<file path="src/rtl/bus_seq_ctrl.sv">
// Control-step sequencer for a single shared 32-bit datapath bus: walks fetch/execute steps and
// drives one bus source plus the matching load enables for ALU, ADDI, LD, ST, HALT and NOP.
module bus_seq_ctrl #(
  parameter int unsigned WAIT_MAX = 15
) (
  input  logic        clock,
  input  logic        reset_n,
  input  logic        run,
  input  logic [31:0] ir,
  input  logic        mem_rdy,
  output logic [20:0] src_sel,
  output logic [15:0] reg_in,
  output logic        pc_in,
  output logic        ir_in,
  output logic        mar_in,
  output logic        mdr_in,
  output logic        y_in,
  output logic        z_in,
  output logic        inc_pc,
  output logic        mem_read,
  output logic        mem_write,
  output logic [3:0]  alu_op,
  output logic        halted,
  output logic        error,
  output logic [3:0]  dbg_state
);

  typedef enum logic [3:0] {
    S_IDLE, S_T0, S_T1, S_T2, S_EX1, S_EX2, S_WB,
    S_MA, S_MR, S_LWB, S_SD, S_MW, S_HALT, S_ERR
  } state_t;

  localparam logic [7:0] WAIT_LAST = 8'(WAIT_MAX - 1);
  localparam logic [4:0] SRC_PC    = 5'd0;
  localparam logic [4:0] SRC_MDR   = 5'd2;
  localparam logic [4:0] SRC_REG0  = 5'd3;
  localparam logic [4:0] SRC_CSIGN = 5'd19;
  localparam logic [4:0] SRC_Z     = 5'd20;

  state_t     state_q, state_d;
  logic [7:0] wcnt_q, wcnt_d;

  logic [4:0] op;
  logic [3:0] ra, rb, rc;
  logic       op_alu, op_ld, op_st, op_halt, op_nop;
  logic       in_wait, timeout;
  logic       unused_ir;

  assign op        = ir[31:27];
  assign ra        = ir[26:23];
  assign rb        = ir[22:19];
  assign rc        = ir[18:15];
  assign unused_ir = ^ir[14:0];

  assign op_alu  = (op < 5'd4);
  assign op_ld   = (op == 5'd5);
  assign op_st   = (op == 5'd6);
  assign op_halt = (op == 5'd7);
  assign op_nop  = (op >= 5'd8);

  // Memory handshake: mem_read/mem_write stay high for the whole wait state and the access
  // completes in the cycle mem_rdy is sampled high; mem_rdy in any other state is ignored.
  assign in_wait = (state_q == S_T1) || (state_q == S_MR) || (state_q == S_MW);
  assign timeout = in_wait && !mem_rdy && (wcnt_q == WAIT_LAST);

  always_comb begin
    state_d = state_q;
    case (state_q)
      S_IDLE:  if (run) state_d = S_T0;
      S_T0:    state_d = S_T1;
      S_T1: begin
        if (mem_rdy)      state_d = S_T2;
        else if (timeout) state_d = S_ERR;
      end
      S_T2:    state_d = S_EX1;
      S_EX1: begin
        if (op_halt)     state_d = S_HALT;
        else if (op_nop) state_d = run ? S_T0 : S_IDLE;
        else             state_d = S_EX2;
      end
      S_EX2:   state_d = (op_ld || op_st) ? S_MA : S_WB;
      S_WB:    state_d = run ? S_T0 : S_IDLE;
      S_MA:    state_d = op_ld ? S_MR : S_SD;
      S_MR: begin
        if (mem_rdy)      state_d = S_LWB;
        else if (timeout) state_d = S_ERR;
      end
      S_LWB:   state_d = run ? S_T0 : S_IDLE;
      S_SD:    state_d = S_MW;
      S_MW: begin
        if (mem_rdy)      state_d = run ? S_T0 : S_IDLE;
        else if (timeout) state_d = S_ERR;
      end
      S_HALT:  state_d = S_HALT;
      S_ERR:   state_d = S_ERR;
      default: state_d = S_IDLE;
    endcase
  end

  // Every wait state is entered from a different state, so a state change clears the count.
  always_comb begin
    wcnt_d = wcnt_q;
    if (state_d != state_q)       wcnt_d = 8'd0;
    else if (in_wait && !mem_rdy) wcnt_d = wcnt_q + 8'd1;
  end

  always_ff @(posedge clock or negedge reset_n) begin
    if (!reset_n) begin
      state_q <= S_IDLE;
      wcnt_q  <= 8'd0;
    end else begin
      state_q <= state_d;
      wcnt_q  <= wcnt_d;
    end
  end

  logic       src_en, reg_en;
  logic [4:0] src_idx;
  logic [3:0] reg_idx;

  always_comb begin
    src_en    = 1'b0;
    src_idx   = 5'd0;
    reg_en    = 1'b0;
    reg_idx   = 4'd0;
    ir_in     = 1'b0;
    mar_in    = 1'b0;
    mdr_in    = 1'b0;
    y_in      = 1'b0;
    z_in      = 1'b0;
    inc_pc    = 1'b0;
    mem_read  = 1'b0;
    mem_write = 1'b0;
    alu_op    = 4'd0;
    halted    = 1'b0;
    error     = 1'b0;
    case (state_q)
      S_T0: begin
        src_en  = 1'b1;
        src_idx = SRC_PC;
        mar_in  = 1'b1;
        inc_pc  = 1'b1;
      end
      S_T1, S_MR: begin
        mem_read = 1'b1;
        mdr_in   = mem_rdy;
      end
      S_T2: begin
        src_en  = 1'b1;
        src_idx = SRC_MDR;
        ir_in   = 1'b1;
      end
      S_EX1: begin
        if (!op_halt && !op_nop) begin
          src_en  = 1'b1;
          src_idx = SRC_REG0 + 5'(rb);
          y_in    = 1'b1;
        end
      end
      S_EX2: begin
        src_en  = 1'b1;
        src_idx = op_alu ? (SRC_REG0 + 5'(rc)) : SRC_CSIGN;
        z_in    = 1'b1;
        alu_op  = op_alu ? op[3:0] : 4'd0;
      end
      S_WB: begin
        src_en  = 1'b1;
        src_idx = SRC_Z;
        reg_en  = 1'b1;
        reg_idx = ra;
      end
      S_MA: begin
        src_en  = 1'b1;
        src_idx = SRC_Z;
        mar_in  = 1'b1;
      end
      S_LWB: begin
        src_en  = 1'b1;
        src_idx = SRC_MDR;
        reg_en  = 1'b1;
        reg_idx = ra;
      end
      S_SD: begin
        src_en  = 1'b1;
        src_idx = SRC_REG0 + 5'(ra);
        mdr_in  = 1'b1;
      end
      S_MW:    mem_write = 1'b1;
      S_HALT:  halted    = 1'b1;
      S_ERR:   error     = 1'b1;
      default: ;
    endcase
  end

  assign src_sel   = src_en ? (21'd1 << src_idx) : 21'd0;
  assign reg_in    = reg_en ? (16'd1 << reg_idx) : 16'd0;
  assign pc_in     = 1'b0;
  assign dbg_state = state_q;

endmodule

</file>
<file path="config.mk">
export PLATFORM = ihp-sg13g2
export DESIGN_NAME = bus_seq_ctrl
export DESIGN_NICKNAME = d
export VERILOG_FILES = /design/src/rtl/bus_seq_ctrl.sv
export SDC_FILE = /design/constraint.sdc
export NUM_CORES = 1
export LEC_CHECK = 0
export ABC_AREA = 1
export BUFFER_PORTS_ARGS = -buffer_cell sg13g2_buf_2
export CAP_MARGIN = 20
export CORE_AREA = 22 22 96 99
export DETAILED_ROUTE_END_ITERATION = 7
export DIE_AREA = 0 0 118 121
export PLACE_DENSITY = 0.95
export SETUP_SLACK_MARGIN = 0.15
export SLEW_MARGIN = 20
export SYNTH_ARGS = -nofsm -noshare
export SYNTH_HDL_FRONTEND = slang
export SYNTH_SLANG_ARGS = --single-unit
</file>
<file path="constraint.sdc">
create_clock -name clock -period 2.9 [get_ports clock]
set_input_delay 0 -clock clock [delete_from_list [all_inputs] [get_ports clock]]
set_output_delay 0 -clock clock [all_outputs]
set_load 0.05 [all_outputs]
</file>
==> results of run 1 <==
==> flip-flops by register name (all words and copies together), names as in the netlist <==
| name | count |
|---|---|
| dbg_state | 4 |
| wcnt_q | 8 |
==> worst paths after layout <==
path / startpoint / to / slack [ns] / cells after the start
setup / recovery: dbg_state[2]$_DFF_PN0_ / src_sel[3] / 1.18 / 13
hold / removal: reset_n / dbg_state[2]$_DFF_PN0_ / 0.03 / 1
setup reg to reg: dbg_state[2]$_DFF_PN0_ / wcnt_q[1]$_DFFE_PN0P_ / 1.43 / 10
hold reg to reg: wcnt_q[6]$_DFFE_PN0P_ / wcnt_q[6]$_DFFE_PN0P_ / 0.35 / 2
max in group asynchronous: reset_n / dbg_state[0]$_DFF_PN0_ / 2.59 / 2
min in group clock: run / dbg_state[0]$_DFF_PN0_ / 0.05 / 3
==> layer usage <==
| metal | track usage, % | share of wire, % | vias up |
|---|---|---|---|
| Metal1 | - | - | 1012 |
| Metal2 | 16.8 | 55 | 812 |
| Metal3 | 9.81 | 42 | 39 |
| Metal4 | 0 | 2.7 | 0 |
| Metal5 | 0 | 0 | - |
==> critical path: cells and delay by family (launching register included) <==
family	cells	cell delay, ns
simple gates	6	0.64
compound gates	1	0.05
buf+inv	6	0.67
flops	1	0.18
==> logic make-up after synthesis <==
kind of cell | Yosys count | synth area share, %
AND/OR/NAND/NOR | 190 | 57.5
buffers and inverters | 47 | 10.5
AO/OA/AOI/OAI | 15 | 4.97
flip-flops | 12 | 21.5
XOR/XNOR | 10 | 5.30
other | 1 | 0.265
==> through the flow <==
step / cells / hold slack (ns) / util, % / power [mW]
final: 352 / 0.0327 / 61.7 / 1.08
after global routing: 352 / 0.0337 / 61.7 / 1.15
after CTS: 352 / 0.0315 / 61.7 / 1.08
after detailed placement: 349 / 0.212 / 60.9 / 1.01
after global placement: 349 / 0.207 / 60.9 / 1.00
after floorplan: 278 / 0.0970 / - / 0.830
==> power by group through the flow <==
stage	Combinational [mW]	Sequential, mW	Clock [mW]
floorplan	0.489	0.341	0
global placement	0.704	0.299	0
detailed placement	0.711	0.300	0
CTS	0.713	0.297	0.0721
global route	0.773	0.301	0.0777
finish	0.710	0.298	0.0700
==> synthesized netlist by cell type <==
library cell,count
a21oi_1,10
and2_1,1
buf_1,5
dfrbpq_1,12
inv_1,36
inv_2,3
inv_4,3
nand2_1,57
nand2_2,7
nand2b_1,8
nand2b_2,1
nand3_1,15
nand3b_1,2
nand4_1,1
nor2_1,53
nor2_2,8
nor2b_1,10
nor3_1,22
nor4_1,5
o21ai_1,5
tielo,1
xnor2_1,7
xor2_1,3
==> area by class of cell <==
type	count	area, um^2	area share, %
Multi-Input combinational cell	215	1860	53.8
Timing Repair Buffer	76	682	19.8
Sequential cell	12	588	17.0
Inverter	42	250	7.26
Clock buffer	3	43.5	1.26
Tie cell	4	29.0	0.842
==> cell usage in the layout, fill, tap and decap left out <==
master,netlist,layout
buf_2,0,72
and2_1,1,1
nand4_1,1,1
nand2_1,57,57
xnor2_1,7,7
a21oi_1,10,10
nand3b_1,2,2
nand2_2,7,7
nand2b_2,1,1
nor3_1,22,22
tielo,1,4
inv_1,36,36
xor2_1,3,3
nor4_1,5,5
inv_4,3,3
nor2b_1,10,10
buf_4,0,3
nand2b_1,8,8
nand3_1,15,15
nor2_1,53,53
dfrbpq_1,12,12
buf_1,5,4
nor2_2,8,8
o21ai_1,5,5
inv_2,3,3
==> results.yml, run 1 <==
outcome:
  status: "finished, final reports clean"
power:
  leakage_nw: 149
  irDropWorstVdd_mv: 7.58
  pwr-share-seq_pct: 27.6
  comb_power_share_pct: 65.9
  clockPowerShare_pct: 6.5
  internal_power_uw: 513
  netSwitchingFraction_pct: 52.4
  power_switching_uw: 564
  power_density_mw_per_mm2: 312
route:
  route.detailed.drc: 0
  ant_nets: 0
  vias: 1863
  wl_mm: 6.82
  via_per_inst: 5.29
  wl_metal2_mm: 3.79
  wl_metal3_mm: 2.86
  wl_metal4_um: 181
  dr.pass1.iters: 4
  post_drt_wl_per_cell_um: 19.4
  drt_iter0_drc: 62
place:
  preCtsSetupSlack_ns: 1.39
  post_dp_cell_area_mm2: 0.00341
  gp_congestion: 0.567
  hpwlAfterDp_mm: 6.05
  port_buffers: 72
sta:
  finalCritPeriodShare_pct: 59.3
  finClkSkew_ns: 0.00331
  worst_slack_ns: 1.18
  setup_viol: 0
  slew_viol_final: 0
  rsz0062_at_grt: "no"
  fanout_violations: 0
  slew_headroom_pct: 88.1
  setup_tns_ns: 0
  max_freq_ghz: 0.581
  hold_viol: 0
  worstMarginPinSlew_ns: 0.299
  timing.final.crit_period_ns: 1.72
worst_setup_path:
  crit_fanout: 8
  arrival_ns: 1.72
  path_class: "reg2out"
  critPathLaunchType: "register"
  max_stage_delay_ns: 0.23
  worstPathCellList: "buf_1 > inv_1 > nor2_1 > nand2_2 > inv_1 > o21ai_1 > nand2b_1 > nand3_1 > inv_4 > buf_1 > nand2_1 > nor2_1 > buf_2"
  endpoint_kind: "output port"
  slowest_stage: "nand3_1"
  cp.required_ns: 2.90
clock_network:
  cts_root_buffer: "buf_4"
  cts.sinks: 12
  ctsHoldBuffers: 0
  cts.clk_slew.worst_paths_ns: 0.04
  clock_path_buffers: 2
  cts_tree: "done"
  cts_setup_buffers: 0
  htree_levels: 1
  cts_buffers: 3
  cts.repair.resized: 0
  clock_latency_ns: 0.17
layout:
  nets: 390
  antenna_cells: 0
  final_area_mm2: 0.00345
  drive_gt1_share_pct: 27.6
  area_growth_pct: 26.0
  num-fill-cells: 330
synthesis:
  synth-seq-cells: 12
  synth_top_area_share_pct: 21.5
  avgSynthCellArea_um2: 9.96
  synth_area_leaders: "dfrbpq_1 (21%), nand2_1 (15%), nor2_1 (14%), nor3_1 (7.3%), inv_1 (7.2%)"
  synth_area_mm2: 0.00274
  post-synth-top-area-cell: "dfrbpq_1"
  ys_seq_area_share_pct: 21.5
  synth_warnings: 1
  ys_types: 23
  netlist_instances: 275
global_route:
  grt_pass1_vias: 1838
  grt_first_pass_wirelength_mm: 10.5
  antenna_found_initial: 0
  grt-ovfl-total: 0
  grt_max_degree: 9
  grt_use_total_pct: 6.40
job:
  maxCapViolations: 0
floorplan:
  die_x_um: 118
  rows: 20
  core_mm2: 0.00559
  ios: 92
  start_util_pct: 49.0
  dieArea_mm2: 0.0143
  die_h_um: 121
  n_tap_cell: 0
worst_hold_path:
  hold_path_class: "in2async"
Note: power is estimated with default switching activity, not from simulation.
==> run 2, diff against run 1 <==
--- a/config.mk
+++ b/config.mk
@@ -8,10 +8,10 @@
 export ABC_AREA = 1
 export BUFFER_PORTS_ARGS = -buffer_cell sg13g2_buf_2
 export CAP_MARGIN = 20
-export CORE_AREA = 22 22 96 99
+export CORE_AREA = 22 22 102 105
 export DETAILED_ROUTE_END_ITERATION = 7
-export DIE_AREA = 0 0 118 121
-export PLACE_DENSITY = 0.95
+export DIE_AREA = 0 0 124 127
+export PLACE_DENSITY = 0.87
 export SETUP_SLACK_MARGIN = 0.15
 export SLEW_MARGIN = 20
 export SYNTH_ARGS = -nofsm -noshare
==> constraint.sdc (replaced) <==
create_clock -name clock -period 1.48 [get_ports clock]
set_input_delay 0 -clock clock [delete_from_list [all_inputs] [get_ports clock]]
set_output_delay 0 -clock clock [all_outputs]
set_load 0.05 [all_outputs]
==> run 2 against run 1 <==
  * The run now ends with negative setup slack unresolved
  * Critical path depth fell by 2
  * Sequential power rose by 97%
  * Routed wire length rose by 62%
  * Flip-flop and latch count did not move
  * Clock power rose by 120%
  * Cell count rose by 15%
  * Largest power group unchanged
==> results.yml, run 2 (same netlist as run 1, synthesis figures left out) <==
worst_setup_path:
  cp_top_family: "simple AND/OR/NAND/NOR gates"
  crit_fanout: 5
  rr_endpoint: "wcnt_q[2]$_DFFE_PN0P_"
  reg2reg_slack_ns: 0.02
  crit_top_cell: "nor2_2"
  reg2reg_depth: 14
  crit_buf_inv: 3
  worstPathCellList: "buf_2 > nor2_2 > nand2_2 > nor2_2 > nand3b_1 > nand3_1 > a21oi_2 > inv_4 > nand3_1 > nor2_2 > buf_8"
  critPathLaunchType: "register"
  path_class: "reg2out"
  r2r_start: "dbg_state[1]$_DFF_PN0_"
  slowest_stage: "dfrbpq_2"
  cp.required_ns: 1.48
  arrival_ns: 1.51
  max_stage_delay_ns: 0.22
  endpoint_kind: "output port"
sta:
  rsz0062_at_grt: "yes"
  fin_hold_ws_ns: 0.0447
  slew_viol_final: 0
  hold_viol: 0
  setup_viol: 7
  worstMarginPinSlew_ns: 0.257
  finalCritPeriodShare_pct: 102
  slew_headroom_pct: 89.7
  worst_slack_ns: -0.0317
  finClkSkew_ns: 0.000537
  fanout_violations: 0
  max_freq_ghz: 0.662
  timing.final.crit_period_ns: 1.51
route:
  via_per_inst: 6.15
  dr.pass1.iters: 4
  ant_nets: 0
  drt_iter0_drc: 179
  post_drt_wl_per_cell_um: 27.4
  route.detailed.drc: 0
  wl_mm: 11.1
  vias: 2483
clock_network:
  clock_latency_ns: 0.17
  cts_tree: "done"
  htree_levels: 1
  cts.sinks: 12
  clock_path_buffers: 2
  cts.clk_slew.worst_paths_ns: 0.04
  ctsHoldBuffers: 0
  cts_buffers: 3
  cts_root_buffer: "buf_4"
worst_hold_path:
  hold_path_class: "in2reg"
  hp-start: "run"
  holdPathStages: 3
  min_to: "dbg_state[0]$_DFF_PN0_"
layout:
  nets: 441
  num-fill-cells: 268
  drive_gt1_share_pct: 46.3
  mostFrequentLayoutCells: "buf_2 (65), nand2_1 (45), buf_1 (40)"
  area_growth_pct: 65.1
  final_common_cell: "buf_2"
  regMostFlops: "wcnt_q"
  antenna_cells: 0
  largest_register_ffs: 8
floorplan:
  ios: 92
  die_h_um: 127
  die_x_um: 124
  rows: 21
  core_mm2: 0.00633
  dieArea_mm2: 0.0157
  start_util_pct: 43.3
  n_tap_cell: 0
global_route:
  grt_max_degree: 9
  grt_first_pass_wirelength_mm: 14.9
  top_usage_layer: "Metal2"
  metal2_usage_pct: 25.3
  grt_use_total_pct: 8.48
  antenna_found_initial: 0
  grt-ovfl-total: 0
  grt_util_metal3_pct: 10.1
  grt_pass1_vias: 2125
  metal4_usage_pct: 0.886
power:
  power_density_mw_per_mm2: 653
  design_power_total_mw: 2.95
  irDropWorstVdd_mv: 8.13
  leakage_nw: 161
outcome:
  failed_checks: "negative setup slack"
  status: "finished with violations"
place:
  port_buffers: 72
  hpwlAfterDp_mm: 6.83
  gp_congestion: 0.549
job:
  maxCapViolations: 0
run 2: changes by cell type in the layout (fill, tap and decap cells not counted), moves of 16 or more:
| cell | before | now |
|---|---|---|
| nor3_2 | 0 | 16 |
| buf_1 | 4 | 40 |
| buf_8 | 0 | 20 |
| nor2_1 | 53 | 37 |
| nor3_1 | 22 | 6 |
| nor2_2 | 8 | 24 |
run 2: tightest hold or removal path, delay by kind of cell:
kind	cells	cell delay, ns
buffers and inverters	1	0.07
AND/OR/NAND/NOR	2	0.11
run 2: power by group:
| group | internal [mW] | switching [mW] |
|---|---|---|
| clock | 0.0822 | 0.0692 |
| combinational | 0.809 | 1.41 |
| sequential | 0.532 | 0.0536 |
run 2: how the worst max path moves through the flow:
| stage | from | endpoint | slack [ns] | cells past startpoint |
|---|---|---|---|---|
| floorplan | dbg_state[2]$_DFF_PN0_ | src_sel[11] | 0.06 | 9 |
| global placement | dbg_state[1]$_DFF_PN0_ | src_sel[19] | 0.12 | 10 |
| detailed placement | dbg_state[1]$_DFF_PN0_ | src_sel[3] | 0.03 | 10 |
| CTS | dbg_state[0]$_DFF_PN0_ | src_sel[18] | 0.09 | 10 |
| global route | dbg_state[0]$_DFF_PN0_ | src_sel[15] | -0.09 | 11 |
| finish | dbg_state[1]$_DFF_PN0_ | src_sel[15] | -0.03 | 11 |
run 2: per-stage QoR:
stage | cells | instance area (um^2) | worst slack, ns | TNS [ns] | utilization (%)
global route | 404 | 4520 | -0.0878 | -1.14 | 71.5
floorplan | 278 | 2930 | 0.0558 | 0 | -
global placement | 354 | 3620 | 0.125 | 0 | 57.2
finish | 404 | 4520 | -0.0317 | -0.0993 | 71.5
CTS | 390 | 4280 | 0.0888 | 0 | 67.6
detailed placement | 354 | 3620 | 0.0335 | 0 | 57.2
run 2: layer usage:
layer	part of all wire (%)	wire length, um
Metal5	0	0
Metal4	12	1290
Metal3	34	3720
Metal2	55	6070
run 2: what timing repair did:
action	in CTS	in global routing
setup buffers	32	14
pin swaps	20	24
hold endpoints to repair	0	0
endpoints found under the setup margin	25	26
gates resized for setup	60	28
run 2: area by class of cell:
type	instances	area, um^2	area share, %
timing repair buffer	127	1390	30.7
tie	4	29.0	0.642
inverter	42	279	6.18
sequential	12	595	13.2
multi-input combinational	215	2180	48.2
clock buffer	4	50.8	1.12
